<file path="src/rtl/dmem_uart_tx.sv">
// rtl/dmem_uart_tx.sv - memory-mapped 8N1 UART transmitter on the data-memory port B
module dmem_uart_tx #(
    parameter int FIFO_DEPTH   = 8,
    parameter int CLKS_PER_BIT = 868
) (
    input  logic        clk,
    input  logic        rst_n,
    input  logic        sel,
    input  logic [31:0] addr,
    input  logic [3:0]  we,
    input  logic [31:0] di,
    output logic [31:0] dout,
    output logic        tx,
    output logic        irq
);

    localparam int AW = (FIFO_DEPTH > 1) ? $clog2(FIFO_DEPTH) : 1;
    localparam int CW = AW + 1;

    typedef enum logic [1:0] {
        S_IDLE,
        S_START,
        S_DATA,
        S_STOP
    } state_t;

    state_t        state;
    logic [7:0]    mem [FIFO_DEPTH];
    logic [AW-1:0] wr_ptr;
    logic [AW-1:0] rd_ptr;
    logic [CW-1:0] count;
    logic [15:0]   bauddiv;
    logic          en;
    logic          irqen;
    logic          ovf;
    logic [7:0]    shift;
    logic [2:0]    bit_idx;
    logic [15:0]   clk_cnt;
    logic [15:0]   div_lat;

    logic [1:0]    reg_sel;
    logic          wr_txdata;
    logic          wr_status;
    logic          wr_baud_lo;
    logic          wr_baud_hi;
    logic          wr_ctrl;
    logic          full;
    logic          empty;
    logic          busy;
    logic          pop;
    logic          push;
    logic          bit_done;
    logic [31:0]   cnt_wide;
    logic [3:0]    cnt_sat;
    logic [31:0]   rd_val;
    logic          unused_bits;

    assign reg_sel    = addr[3:2];
    assign wr_txdata  = sel && we[0] && (reg_sel == 2'd0);
    assign wr_status  = sel && we[0] && (reg_sel == 2'd1);
    assign wr_baud_lo = sel && we[0] && (reg_sel == 2'd2);
    assign wr_baud_hi = sel && we[1] && (reg_sel == 2'd2);
    assign wr_ctrl    = sel && we[0] && (reg_sel == 2'd3);

    assign full   = (count == CW'(FIFO_DEPTH));
    assign empty  = (count == '0);
    assign busy   = (state != S_IDLE);
    assign pop    = (state == S_IDLE) && en && !empty;
    // A pop in the same cycle frees a slot, so a push into a full FIFO still lands.
    assign push   = wr_txdata && (!full || pop);
    assign bit_done = (clk_cnt == (div_lat - 16'd1));

    assign irq = irqen && empty && !busy;

    assign cnt_wide = 32'(count);
    assign cnt_sat  = (cnt_wide > 32'd15) ? 4'hF : cnt_wide[3:0];

    always_comb begin
        rd_val = 32'd0;
        case (reg_sel)
            2'd0: rd_val = 32'd0;
            2'd1: rd_val = {20'd0, cnt_sat, 4'd0, ovf, busy, empty, full};
            2'd2: rd_val = {16'd0, bauddiv};
            2'd3: rd_val = {30'd0, irqen, en};
            default: rd_val = 32'd0;
        endcase
    end

    assign unused_bits = ^{addr[31:4], addr[1:0], we[3:2], di[31:16], cnt_wide[31:4]};

    always_ff @(posedge clk) begin
        if (push) begin
            mem[wr_ptr] <= di[7:0];
        end
    end

    always_ff @(posedge clk or negedge rst_n) begin
        if (!rst_n) begin
            wr_ptr  <= '0;
            rd_ptr  <= '0;
            count   <= '0;
            bauddiv <= 16'(CLKS_PER_BIT);
            en      <= 1'b1;
            irqen   <= 1'b0;
            ovf     <= 1'b0;
            dout    <= 32'd0;
        end else begin
            if (sel) begin
                dout <= rd_val;
            end
            if (push) begin
                wr_ptr <= wr_ptr + AW'(1);
            end
            if (pop) begin
                rd_ptr <= rd_ptr + AW'(1);
            end
            if (push && !pop) begin
                count <= count + CW'(1);
            end else if (pop && !push) begin
                count <= count - CW'(1);
            end
            if (wr_txdata && !push) begin
                ovf <= 1'b1;
            end else if (wr_status && di[3]) begin
                ovf <= 1'b0;
            end
            if (wr_baud_lo) begin
                bauddiv[7:0] <= di[7:0];
            end
            if (wr_baud_hi) begin
                bauddiv[15:8] <= di[15:8];
            end
            if (wr_ctrl) begin
                en    <= di[0];
                irqen <= di[1];
            end
        end
    end

    // The divisor is latched at frame start so BAUDDIV writes never stretch a frame in flight.
    always_ff @(posedge clk or negedge rst_n) begin
        if (!rst_n) begin
            state   <= S_IDLE;
            tx      <= 1'b1;
            shift   <= 8'd0;
            bit_idx <= 3'd0;
            clk_cnt <= 16'd0;
            div_lat <= 16'd1;
        end else begin
            case (state)
                S_IDLE: begin
                    tx <= 1'b1;
                    if (pop) begin
                        shift   <= mem[rd_ptr];
                        div_lat <= (bauddiv == 16'd0) ? 16'd1 : bauddiv;
                        clk_cnt <= 16'd0;
                        tx      <= 1'b0;
                        state   <= S_START;
                    end
                end
                S_START: begin
                    if (bit_done) begin
                        clk_cnt <= 16'd0;
                        bit_idx <= 3'd0;
                        tx      <= shift[0];
                        state   <= S_DATA;
                    end else begin
                        clk_cnt <= clk_cnt + 16'd1;
                    end
                end
                S_DATA: begin
                    if (bit_done) begin
                        clk_cnt <= 16'd0;
                        shift   <= shift >> 1;
                        if (bit_idx == 3'd7) begin
                            tx    <= 1'b1;
                            state <= S_STOP;
                        end else begin
                            bit_idx <= bit_idx + 3'd1;
                            tx      <= shift[1];
                        end
                    end else begin
                        clk_cnt <= clk_cnt + 16'd1;
                    end
                end
                S_STOP: begin
                    if (bit_done) begin
                        clk_cnt <= 16'd0;
                        state   <= S_IDLE;
                    end else begin
                        clk_cnt <= clk_cnt + 16'd1;
                    end
                end
                default: begin
                    tx    <= 1'b1;
                    state <= S_IDLE;
                end
            endcase
        end
    end

endmodule

</file>
<file path="config.mk">
export PLATFORM = asap7
export DESIGN_NAME = dmem_uart_tx
export DESIGN_NICKNAME = d
export VERILOG_FILES = /design/src/rtl/dmem_uart_tx.sv
export SDC_FILE = /design/constraint.sdc
export NUM_CORES = 1
export LEC_CHECK = 0
export ABC_AREA = 1
export ABC_CLOCK_PERIOD_IN_PS = 450
export BUFFER_PORTS_ARGS = -buffer_cell BUFx2_ASAP7_75t_R
export CORE_MARGIN = 1
export CORE_UTILIZATION = 38
export CORNER = BC
export DETAILED_ROUTE_END_ITERATION = 8
export GPL_TIMING_DRIVEN = 1
export PLACE_DENSITY = 0.66
export REMOVE_ABC_BUFFERS = 1
export SYNTH_ARGS = -nofsm -noshare
export SYNTH_HDL_FRONTEND = slang
export SYNTH_SLANG_ARGS = --single-unit
export TNS_END_PERCENT = 30
</file>
<file path="constraint.sdc">
# times in ps, capacitances in fF
create_clock -name clk -period 450 [get_ports clk]
set_input_delay 22.5 -clock clk [delete_from_list [all_inputs] [get_ports clk]]
set_output_delay 22.5 -clock clk [all_outputs]
set_load 1 [all_outputs]
</file>
## Word level (Yosys, flattened, before mapping)

Memory sizes are Yosys's and may differ from the RTL's.
Cells that the tools add are included.

- Output and inout port bits: 34
- Bits in latches: 0
- Memories: 1
- ROM bits: 0
- RAM bits: 64
- Bits in registers: 107

- Reduce and logical (&&, ||, !) cells: 38
- $add $sub $neg: 7
- Div/mod/pow operators: 0
- Multiply operators: 0
- Bitwise operators: 0
- Equality and inequality tests: 15
- Shifts and indexed selects: 0
- Order comparisons: 1
- Muxes and demuxes: 30

Memory list:

| memory | depth | bits a word | rd ports | clocked after Yosys merged registers in | write ports | RTL line | RTL |
|---|---|---|---|---|---|---|---|
| mem | 8 | 8 | 1 | 0 | 1 | 28 | `logic [7:0] mem [FIFO_DEPTH];` |

Operators with widths:

| cell | number |
|---|---|
| $pmux W32 S4 | 1 |
| $mux W16 | 3 |
| $pmux W16 S2 | 1 |
| $add A16 B1 Y16 const B | 1 |
| $eq A16 B16 Y1 | 1 |
| $logic_and A1 B1 Y1 | 16 |
| $logic_not A16 Y1 | 1 |
| $mux W8 | 2 |
| $pmux W8 S2 | 1 |
| $sub A16 B1 Y16 const B | 1 |
| $mux W4 | 3 |
| $ne A2 B2 Y1 const B | 6 |
| $mux W2 | 5 |
| $reduce_bool A2 Y1 | 5 |
| $add A3 B1 Y3 const B | 3 |
| $mux W3 | 3 |
| $eq A2 B2 Y1 const B | 4 |
| $mux W1 | 8 |
| $pmux W2 S4 | 1 |
| $pmux W3 S2 | 1 |
| $reduce_and A3 Y1 | 2 |
| $logic_not A1 Y1 | 5 |
| $reduce_and A5 Y1 | 1 |
| $add A4 B1 Y4 const B | 1 |
| 13 further kinds | 15 |

## Longest topological paths before layout

Gate-level depths: netlist of run 1.

- Word-level depth: 9
- Mapped depth: 14
- Gate-level depth less buffers: 13

## Worst setup path after synthesis of run 1

Ideal clock, no wire load.

- Kind: register -> register
- Start point: register count[1]
- End point: register count[3]
- Data required time: 435.3 ps
- Path slack: 180.9 ps
- Stages on the path, launching flop included: 12
- Path buffers: 0
- Data arrival time: 254.4 ps
- Cell sequence: DFFASRHQNx1 AND2x2 AND3x1 AO21x1 NOR2x1 FAx1 INVx1 FAx1 INVx1 AND3x1 AO21x1 XOR2x2

- Cells in the longest elaborated chain, start to end: 8
- Elaborated cells on any way between the ends: 16
- Those cells by class: 2 x add/sub; 1 x eq/ne; 2 x mux; 11 x reduce/logical

RTL lines:

| what | RTL line | RTL |
|---|---|---|
| start, declared | 31 | `logic [CW-1:0] count;` |
| start signal, assigned | 118 | `count <= count + CW'(1);` |
| start signal, assigned | 120 | `count <= count - CW'(1);` |
| branches (longest 8 deep; another with $sub A4 B1 Y4) | -- |  |

Several ways; the timed one is not identified. The select of a mux whose other input is x is not followed.
A chain may end at the register's enable or synchronous reset.

## Final worst setup path of run 1

- Start point: register state[0]
- End point: register clk_cnt[8]

- Cells in the longest elaborated chain, start to end: 4
- Elaborated cells on any way between the ends: 9
- Those cells by class: 4 x eq/ne; 1 x mux; 4 x reduce/logical

RTL lines:

| what | RTL line | RTL |
|---|---|---|
| start, declared | 27 | `state_t state;` |
| start signal, assigned | 143 | `state <= S_IDLE;` |
| start signal, assigned | 158 | `state <= S_START;` |
| start signal, assigned | 166 | `state <= S_DATA;` |
| branches (longest 4 deep; another with $pmux W16 S2) | -- |  |
| end signal, assigned | 168 | `clk_cnt <= clk_cnt + 16'd1;` |
| end signal, assigned | 183 | `clk_cnt <= clk_cnt + 16'd1;` |
| end signal, assigned | 191 | `clk_cnt <= clk_cnt + 16'd1;` |
| end, declared | 38 | `logic [15:0] clk_cnt;` |

Several ways; the timed one is not identified.

==> results of run 1 <==
[placed cells by master, fill, tap and decap left out, types with 2 or more instances in the layout]
cell type	Yosys	final
BUFx10	0	16
FAx1	2	2
OAI21x1	19	19
NAND2x2	4	4
OR4x1	3	3
BUFx24	0	3
INVx5	0	2
AND5x1	2	2
AO21x1	181	181
TIELOx1	1	16
TIEHIx1	1	91
AND2x2	23	23
OAI22x1	5	5
NOR2x1	120	120
AOI21x1	16	16
XOR2x2	37	37
NAND2x1	57	57
NOR2x2	4	4
DFFHQNx1	64	64
NOR3x1	4	4
INVx3	0	3
AO22x1	9	9
INVx2	3	3
INVx1	95	95
BUFx3	11	7
OA21x2	2	2
AND4x1	5	5
AO32x1	8	8
NAND3x1	5	5
BUFx2	53	100
XNOR2x2	3	3
AO221x1	8	8
DFFASRHQNx1	91	91
AND3x1	46	46
[layer usage]
| layer | vias up | share of wire |
|---|---|---|
| M1 | 3094 | - |
| M3 | 358 | 0.50 |
| M5 | 0 | 0.027 |
| M4 | 67 | 0.064 |
| M7 | - | 0 |
| M2 | 4329 | 0.41 |
| M6 | 0 | 0 |
[final cells by class]
class / count / area [µm²] / area share
multi-input cells: 566 / 56.5 / 0.414
clock inverters: 8 / 1.21 / 0.00886
clock buffers: 24 / 5.18 / 0.0379
flip-flops and latches: 155 / 53.2 / 0.389
repair buffers: 105 / 7.76 / 0.0568
inverters: 98 / 4.33 / 0.0317
well taps: 130 / 3.79 / 0.0277
tie cells: 107 / 4.68 / 0.0343
[worst register-to-register path: stages, from the launching register on]
cell and delay [ps]:
DFFASRHQNx1 74, AND2x2 33, NAND2x1 13, NOR2x1 12, BUFx3 38, NOR2x1 51
INVx2 34, AND3x1 30, NAND2x1 9, XOR2x2 25, AND2x2 14
[registers in the layout (all words and copies together), names as in the netlist]
signal and cells:
bauddiv 16, bit_idx 3, clk_cnt 16, count 4, div_lat 16, dout 16, en 1, irqen 1
mem 64, ovf 1, rd_ptr 3, shift 8, state 2, tx 1, wr_ptr 3
[through the flow]
stage	hold WS (ps)	total power, µW	std cells
2_1_floorplan	-3.29	1900	926
3_3_place_gp	46.6	2030	1103
3_5_place_dp	46.8	2040	1103
4_1_cts	0.204	2610	1192
5_1_grt	1.08	2690	1193
6_report	2.70	2600	1193
[worst max-delay path by stage]
stage	start	to	slack, ps	depth (start not counted)
CTS	state[0]$_DFFE_PN0P_	clk_cnt[8]$_DFFE_PN0P_	106	10
floorplan	state[0]$_DFFE_PN0P_	count[3]$_DFFE_PN0P_	19	11
detailed placement	state[0]$_DFFE_PN0P_	clk_cnt[8]$_DFFE_PN0P_	112	10
global route	state[0]$_DFFE_PN0P_	clk_cnt[8]$_DFFE_PN0P_	93	10
finish	state[0]$_DFFE_PN0P_	clk_cnt[8]$_DFFE_PN0P_	102	10
global placement	state[0]$_DFFE_PN0P_	clk_cnt[8]$_DFFE_PN0P_	112	10
[logic make-up after synthesis]
group	Yosys count	synth area share
AND/OR/NAND/NOR	275	0.213
other	2	0.000735
adder cells (fa/ha/maj)	2	0.00343
XOR/XNOR	41	0.0554
AO/OA/AOI/OAI	248	0.203
flip-flops	155	0.446
buffers and inverters	163	0.0781
[repair_timing]
action	CTS	global route
hold buffers	57	1
gates resized for setup	0	0
endpoints found under the hold margin	88	1
[report_power, final]
part           internal (µW)  switching (µW)  total [µW]
registers                768             162         930
logic                    551             557        1110
clock network            338             223         561
total                   1660             943        2600
==> flow_metrics.env, run 1 <==
export IMPL_status="finished clean"
export IMPL_start_kind="flop"
export IMPL_synthDistinctLibCells=34
export IMPL_finalSetupViolCount=0
export IMPL_grt_busiest_layer="M2"
export IMPL_area_growth_pct=14.7
export IMPL_ys_seq_elements=155
export IMPL_r2r_start="state[0]$_DFFE_PN0P_"
export IMPL_yosysSeqAreaShare=0.446
export IMPL_worstSetupEndpointType="flop"
export IMPL_crit_buf_inv=2
export IMPL_slew_viol_final=0
export IMPL_num_rows=65
export IMPL_yosys_top_cells_count="AO21x1 (181), NOR2x1 (120), INVx1 (95)"
export IMPL_h_tree_depth=4
export IMPL_die_w_um=19.7
export IMPL_hold_viol=0
export IMPL_dieArea_um2=388
export IMPL_finalClockSkew_ps=5.17
export IMPL_yosysTopAreaCell="DFFASRHQNx1"
export IMPL_criticalPathCategory="flop to flop"
export IMPL_timing_slew_headroom=0.325
export IMPL_m3_usage=0.144
export IMPL_drc=0
export IMPL_crit_chain="AND2x2 > NAND2x1 > NOR2x1 > BUFx3 > NOR2x1 > INVx2 > AND3x1 > NAND2x1 > XOR2x2 > AND2x2"
export IMPL_routedWlPerCell_um=1.88
export IMPL_global_route_usage_m4=0.0163
export IMPL_syn_area_um2=119
export IMPL_grt_max_degree=53
export IMPL_crit_path_top_delay_cell="DFFASRHQNx1"
export IMPL_power_leakage_uw=0.0701
export IMPL_synth_main_ff_cell="DFFASRHQNx1"
export IMPL_nFillCells=1486
export IMPL_drive_above_1_share=0.201
export IMPL_synth_most_common_cell="AO21x1"
export IMPL_io_pins=105
export IMPL_synth_warning_count=1
export IMPL_grt_setup_unrepaired="no"
export IMPL_dp_slack_ps=112
export IMPL_clkSlewWorstSetupHoldPaths_ps=12
export IMPL_dr_wl_m3_mm=1.12
export IMPL_worst_pin_slew_ps=216
export IMPL_cts_sinks=155
export IMPL_worstHoldStart="di[0]"
export IMPL_finalWirelength_mm=2.24
export IMPL_grt_pass1_vias=7149
export IMPL_p_per_area_nw_per_um2=19000
export IMPL_track_usage=0.0715
export IMPL_syn_avg_cell_area_um2=0.134
export IMPL_num_vias=7848
export IMPL_grt_remaining_overflow=0
export IMPL_m2_usage=0.171
export IMPL_num_nets_final=1123
export IMPL_die_y_um=19.7
export IMPL_r2r_slack_ps=102
export IMPL_cts_root_buf="BUFx4"
export IMPL_place_area_um2=126
export IMPL_r2r_end="clk_cnt[8]$_DFFE_PN0P_"
export IMPL_setup_ws_ps=102
export IMPL_wl_m4_um=144
export IMPL_fin_util=0.441
export IMPL_cts_tree="done"
export IMPL_worst_ep_required_time_ps=497
export IMPL_ant_nets=0
export IMPL_ys_top_cells_by_area="DFFASRHQNx1 (29%), DFFHQNx1 (16%), AO21x1 (13%)"
export IMPL_n_antenna_cell=0
export IMPL_drt_vias_per_instance=6.58
export IMPL_fin_area_um2=137
export IMPL_clockBufferDepth=2
export IMPL_vdd_drop_max_uv=4170
export IMPL_cap_violations=0
export IMPL_netlist_area_leader_share=0.290
export IMPL_whs_endpoint="bauddiv[0]$_DFFE_PN0P_"
export IMPL_post_route_period_util=0.773
export IMPL_crit_family="simple AND/OR/NAND/NOR gates"
export IMPL_initial_core_util=0.384
export IMPL_coreArea_um2=310
export IMPL_hpwl_mm=1.53
export IMPL_async_flop_share=0.587
export IMPL_holdPathStages=5
export IMPL_dr_pass1_iters=4
export IMPL_fin_setup_tns_ps=0
export IMPL_cts_buffers=17
export IMPL_port_buffers=40
export IMPL_wl_m2_um=917
export IMPL_min_period_ps=348
export IMPL_r2r_cells=10
export IMPL_clk_latency_ps=64
export IMPL_hp_class="input port to flop"
export IMPL_syn_inst=886
export IMPL_place_gp_congestion=0.545
export IMPL_drt_iter0_markers=193
export IMPL_arrival_ps=395
export IMPL_postCtsSetupBuffers=0
export IMPL_max_freq_mhz=2880
export IMPL_crit_path_max_fanout=34
export IMPL_slowest_delay_ps=74
export IMPL_grt_pass1_wl_mm=3.57
Note: power is estimated with default switching activity, not from simulation.
==> run 2, diff against run 1 <==
- ABC_CLOCK_PERIOD_IN_PS: 450 -> 320
- clock period: 450 -> 320 ps (I/O delays scaled with it)
==> flow_metrics.env, run 2 (synthesis results as in run 1) <==
export IMPL_stdcell_count=1219
export IMPL_cap_violations=0
export IMPL_largest_register="mem"
export IMPL_cts_buffers=17
export IMPL_coreArea_um2=310
export IMPL_place_gp_congestion=0.554
export IMPL_cp_common_cell="NAND2x1"
export IMPL_cts_hold_buf=75
export IMPL_crit_buf_inv=0
export IMPL_drt_vias_per_instance=6.50
export IMPL_slew_viol_final=0
export IMPL_track_usage=0.0711
export IMPL_hp_class="input port to async pin"
export IMPL_die_y_um=19.7
export IMPL_status="finished clean"
export IMPL_slowest_delay_ps=56
export IMPL_criticalPathCategory="flop to flop"
export IMPL_timing_slew_headroom=0.660
export IMPL_combPwrFrac=0.444
export IMPL_drc=0
export IMPL_num_vias=7920
export IMPL_crit_family="simple AND/OR/NAND/NOR gates"
export IMPL_area_growth_pct=17.4
export IMPL_clk_latency_ps=65
export IMPL_p_seq_frac=0.355
export IMPL_vdd_drop_max_uv=7590
export IMPL_finalSetupViolCount=0
export IMPL_final_cell_mix="AO21x1 (181), NOR2x1 (120), BUFx2 (116)"
export IMPL_worst_ep_required_time_ps=368
export IMPL_min_period_ps=289
export IMPL_fin_setup_tns_ps=0
export IMPL_arrival_ps=337
export IMPL_place_inst=1111
export IMPL_crit_path_max_fanout=8
export IMPL_start_kind="flop"
export IMPL_n_antenna_cell=0
export IMPL_dieArea_um2=388
export IMPL_port_buffers=40
export IMPL_initial_core_util=0.384
export IMPL_num_nets_final=1149
export IMPL_clockBufferDepth=2
export IMPL_cts_tree="done"
export IMPL_io_pins=105
export IMPL_grt_remaining_overflow=0
export IMPL_worstSetupEndpointType="flop"
export IMPL_routedWlPerCell_um=1.82
export IMPL_crit_chain="NAND2x2 > NOR2x2 > NAND2x2 > NOR2x2 > NAND2x1 > OAI21x1 > NAND2x1 > NOR2x1 > NAND2x2 > NOR2x2 > AOI21x1 > NAND2x1 > NAND2x1"
export IMPL_grt_max_degree=47
export IMPL_cts_sinks=155
export IMPL_intPower_uw=2230
export IMPL_post_route_period_util=0.903
export IMPL_drive_above_1_share=0.220
export IMPL_hold_viol=0
export IMPL_drt_iter0_markers=195
export IMPL_nFillCells=1421
export IMPL_grt_pass1_wl_mm=3.58
export IMPL_ant_nets=0
export IMPL_grt_setup_unrepaired="no"
export IMPL_max_freq_mhz=3460
export IMPL_cts_root_buf="BUFx4"
export IMPL_power_leakage_uw=0.0712
export IMPL_p_switching_uw=1390
export IMPL_largest_reg_flops=64
export IMPL_p_per_area_nw_per_um2=25900
export IMPL_postCtsSetupBuffers=0
export IMPL_finalClockSkew_ps=6.38
export IMPL_cts_repair_resized=0
export IMPL_die_w_um=19.7
export IMPL_num_rows=65
export IMPL_layout_commonest_cell="AO21x1"
export IMPL_p_sw_frac=0.384
export IMPL_crit_path_top_delay_cell="DFFASRHQNx1"
export IMPL_worst_pin_slew_ps=109
export IMPL_dr_pass1_iters=3
export IMPL_grt_pass1_vias=7405
export IMPL_hpwl_mm=1.53
export IMPL_finalWirelength_mm=2.22
export IMPL_h_tree_depth=4
export IMPL_clkSlewWorstSetupHoldPaths_ps=14
export IMPL_clkPwrFrac=0.200
==> run 2: metrics by stage <==
stage | power [µW] | setup WS, ps | hold slack (ps) | utilization | cell area, µm²
after global placement | 2870 | 36.3 | 20.9 | 0.409 | 127
after floorplan | 2670 | -111 | -9.79 | - | 119
after global routing | 3750 | 17.8 | 0.512 | 0.451 | 140
after detailed placement | 2880 | 34.8 | 21.0 | 0.409 | 127
after CTS | 3630 | 31.0 | 0.232 | 0.451 | 140
final | 3620 | 31.0 | 0.877 | 0.451 | 140
==> run 2: cell type report <==
cell class	count	area (µm²)	area share
Sequential cell	155	53.2	0.380
Tie cell	107	4.68	0.0335
Clock buffer	18	3.48	0.0249
Tap cell	130	3.79	0.0271
Clock inverter	14	3.98	0.0285
Multi-Input combinational cell	566	56.5	0.404
Timing Repair Buffer	131	9.83	0.0703
Inverter	98	4.33	0.0310
==> run 2: worst register-to-register path: cells and delay by family (launching register included) <==
family          cells  stage delay (ps)
simple gates       11              172
flops               1               56
compound gates      2               46
==> run 2: final timing paths <==
check | startpoint | end | slack, ps | cells after the start
setup / recovery | div_lat[0]$_DFFE_PN1P_ | shift[4]$_DFFE_PN0P_ | 31 | 13
hold / removal | rst_n | clk_cnt[13]$_DFFE_PN0P_ | 0.9 | 5
setup reg to reg | div_lat[0]$_DFFE_PN1P_ | shift[4]$_DFFE_PN0P_ | 31 | 13
hold reg to reg | ovf$_DFFE_PN0P_ | ovf$_DFFE_PN0P_ | 47 | 2
max in group asynchronous | rst_n | tx$_DFFE_PN1P_ | 252 | 6
min in group clk | di[6] | bauddiv[6]$_DFFE_PN1P_ | 2 | 5
==> run 2: metal layers <==
layer / up-vias / global-route usage / routed length, µm
M1: 3145 / - / -
M2: 4425 / 0.169 / 921
M3: 287 / 0.144 / 1120
M4: 63 / 0.0179 / 130
M5: 0 / 0.0144 / 47
M6: 0 / 0 / 0
M7: - / 0 / 0
==> run 2: power groups by stage <==
stage | combinational, µW | sequential, µW | clock, µW
global route | 1690 | 1300 | 757
detailed placement | 1570 | 1310 | 0
CTS | 1610 | 1290 | 733
finish | 1610 | 1290 | 726
global placement | 1570 | 1310 | 0
floorplan | 1340 | 1330 | 0
==> run 3, diff against run 2 <==
- ABC_CLOCK_PERIOD_IN_PS: 320 -> 254
- CORE_UTILIZATION: 38 -> 54
- PLACE_DENSITY: 0.66 -> 0.88
- clock period: 320 -> 254 ps (I/O delays scaled with it)
==> flow_metrics.env, run 3 (synthesis results as in run 1) <==
export IMPL_r2r_cells=13
export IMPL_r2r_start="div_lat[0]$_DFFE_PN1P_"
export IMPL_min_period_ps=263
export IMPL_violations="negative setup slack"
export IMPL_place_area_um2=130
export IMPL_power_leakage_uw=0.0768
export IMPL_h_tree_depth=4
export IMPL_worst_pin_slew_ps=99.0
export IMPL_area_growth_pct=20.8
export IMPL_finalClockSkew_ps=5.75
export IMPL_ant_nets=0
export IMPL_num_rows=54
export IMPL_dr_pass1_iters=4
export IMPL_clk_latency_ps=67
export IMPL_nFillCells=875
export IMPL_power_uw=4780
export IMPL_cap_violations=0
export IMPL_crit_path_top_delay_cell="DFFASRHQNx1"
export IMPL_worst_ep_required_time_ps=301
export IMPL_start_kind="flop"
export IMPL_crit_path_max_fanout=6
export IMPL_drive_above_1_share=0.256
export IMPL_die_y_um=16.8
export IMPL_hpwl_mm=1.54
export IMPL_routedWlPerCell_um=1.98
export IMPL_dr_wl_m3_mm=1.29
export IMPL_r2r_slack_ps=-9
export IMPL_slowest_delay_ps=49
export IMPL_fin_area_um2=144
export IMPL_initial_core_util=0.552
export IMPL_status="finished, violations left"
export IMPL_worstSetupEndpointType="flop"
export IMPL_finalSetupViolCount=21
export IMPL_post_route_period_util=1.03
export IMPL_fin_util=0.667
export IMPL_dieArea_um2=284
export IMPL_coreArea_um2=216
export IMPL_slew_viol_final=0
export IMPL_num_nets_final=1197
export IMPL_p_per_area_nw_per_um2=33200
export IMPL_wl_m4_um=278
export IMPL_crit_chain="NAND2x2 > NOR2x2 > NAND2x1 > INVx2 > AND3x1 > OAI21x1 > NOR2x1 > NAND2x2 > OAI21x1 > BUFx3 > NAND2x2 > NAND2x1 > NAND2x1"
export IMPL_die_w_um=16.8
export IMPL_grt_remaining_overflow=0
export IMPL_r2r_end="state[1]$_DFFE_PN0P_"
export IMPL_timing_slew_headroom=0.691
export IMPL_fin_setup_tns_ps=-92.4
export IMPL_grt_pass1_vias=8015
export IMPL_grt_pass1_wl_mm=3.93
export IMPL_largest_reg_flops=64
export IMPL_layout_commonest_cell="AO21x1"
export IMPL_clockBufferDepth=2
export IMPL_track_usage=0.107
export IMPL_num_vias=8557
export IMPL_max_freq_mhz=3800
export IMPL_setup_ws_ps=-8.82
export IMPL_grt_max_degree=47
export IMPL_hp_class="input port to async pin"
export IMPL_port_buffers=40
export IMPL_vdd_drop_max_uv=10800
export IMPL_dp_slack_ps=-0.936
export IMPL_place_gp_congestion=0.575
export IMPL_arrival_ps=310
export IMPL_n_antenna_cell=0
export IMPL_hold_viol=0
export IMPL_drt_iter0_markers=164
export IMPL_drc=0
export IMPL_cts_root_buf="BUFx4"
export IMPL_io_pins=105
export IMPL_crit_end="state[1]$_DFFE_PN0P_"
export IMPL_grt_setup_unrepaired="yes"
export IMPL_largest_register="mem"
export IMPL_finalWirelength_mm=2.46
export IMPL_seq_area_um2=53.2
export IMPL_criticalPathCategory="flop to flop"
export IMPL_clkSlewWorstSetupHoldPaths_ps=16
export IMPL_final_cell_mix="AO21x1 (180), NOR2x1 (119), BUFx2 (117)"
export IMPL_wl_m2_um=787
export IMPL_cts_buffers=17
export IMPL_critPathLaunch="div_lat[0]$_DFFE_PN1P_"
export IMPL_cts_sinks=155
export IMPL_drt_vias_per_instance=6.87
export IMPL_cts_tree="done"
export IMPL_multiInputGateArea_um2=56.6
-- run 3: cell count changes in the layout (fill, tap and decap cells not counted), sizes merged --
cell,change
BUF,+47
INV,+2
CKINVDC,-1
-- run 3: cell type report --
cell class,instances,share of cell area
multi-input cells,566,0.394
flip-flops and latches,155,0.370
repair buffers,179,0.100
tie cells,107,0.0325
inverters,98,0.0301
clock inverters,15,0.0284
clock buffers,17,0.0234
well taps,108,0.0219
-- run 3: per-stage QoR --
step | instances | hold slack (ps)
6_report | 1245 | 3.13
4_1_cts | 1243 | 2.17
5_1_grt | 1245 | 2.48
3_3_place_gp | 1133 | 36.8
3_5_place_dp | 1133 | 37.0
2_1_floorplan | 926 | -13.1
-- run 3: worst min-delay path by stage --
stage                     depth (start not counted)  startpoint                      end  slack [ps]
after floorplan                                   0       rst_n   bauddiv[2]$_DFFE_PN1P_         -13
after global placement                            3      di[13]  bauddiv[13]$_DFFE_PN0P_          37
after detailed placement                          3       di[8]   bauddiv[8]$_DFFE_PN1P_          37
after CTS                                         5       we[0]   bauddiv[4]$_DFFE_PN0P_           2
after global routing                              5       we[0]   bauddiv[6]$_DFFE_PN1P_           2
final                                             5       rst_n      dout[1]$_DFFE_PN0P_           3
-- run 3: report_power, final --
part | total, µW | internal, µW | leakage, µW | switching (µW)
Sequential | 1590 | 1360 | 0.0188 | 237
Combinational | 2240 | 1120 | 0.0528 | 1110
Clock | 944 | 447 | 0.00521 | 497
Total | 4780 | 2930 | 0.0768 | 1850
-- run 3: repair_timing --
item / 4_1_cts / 5_1_grt
hold buffers: 77 / 0
gates resized for setup: 2 / 3
setup buffers: 1 / 2
pin swaps: 0 / 9
setup endpoints to repair: 22 / 30
hold endpoints to repair: 125 / 0
-- run 3: per-layer routing --
metal  up-vias  part of all wire  track usage
M7           -                 0            0
M6           0                 0            0
M5           0             0.043       0.0334
M4          83              0.11       0.0238
M3         687              0.52        0.226
M2        4546              0.32        0.236
M1        3241                 -            -
-- run 3: critical path: cells and delay by family, from the launching register on --
family | cells | cell delay (ps)
buffers and inverters | 2 | 35
AO/OA/AOI/OAI | 2 | 26
flip-flops | 1 | 49
AND/OR/NAND/NOR | 9 | 133
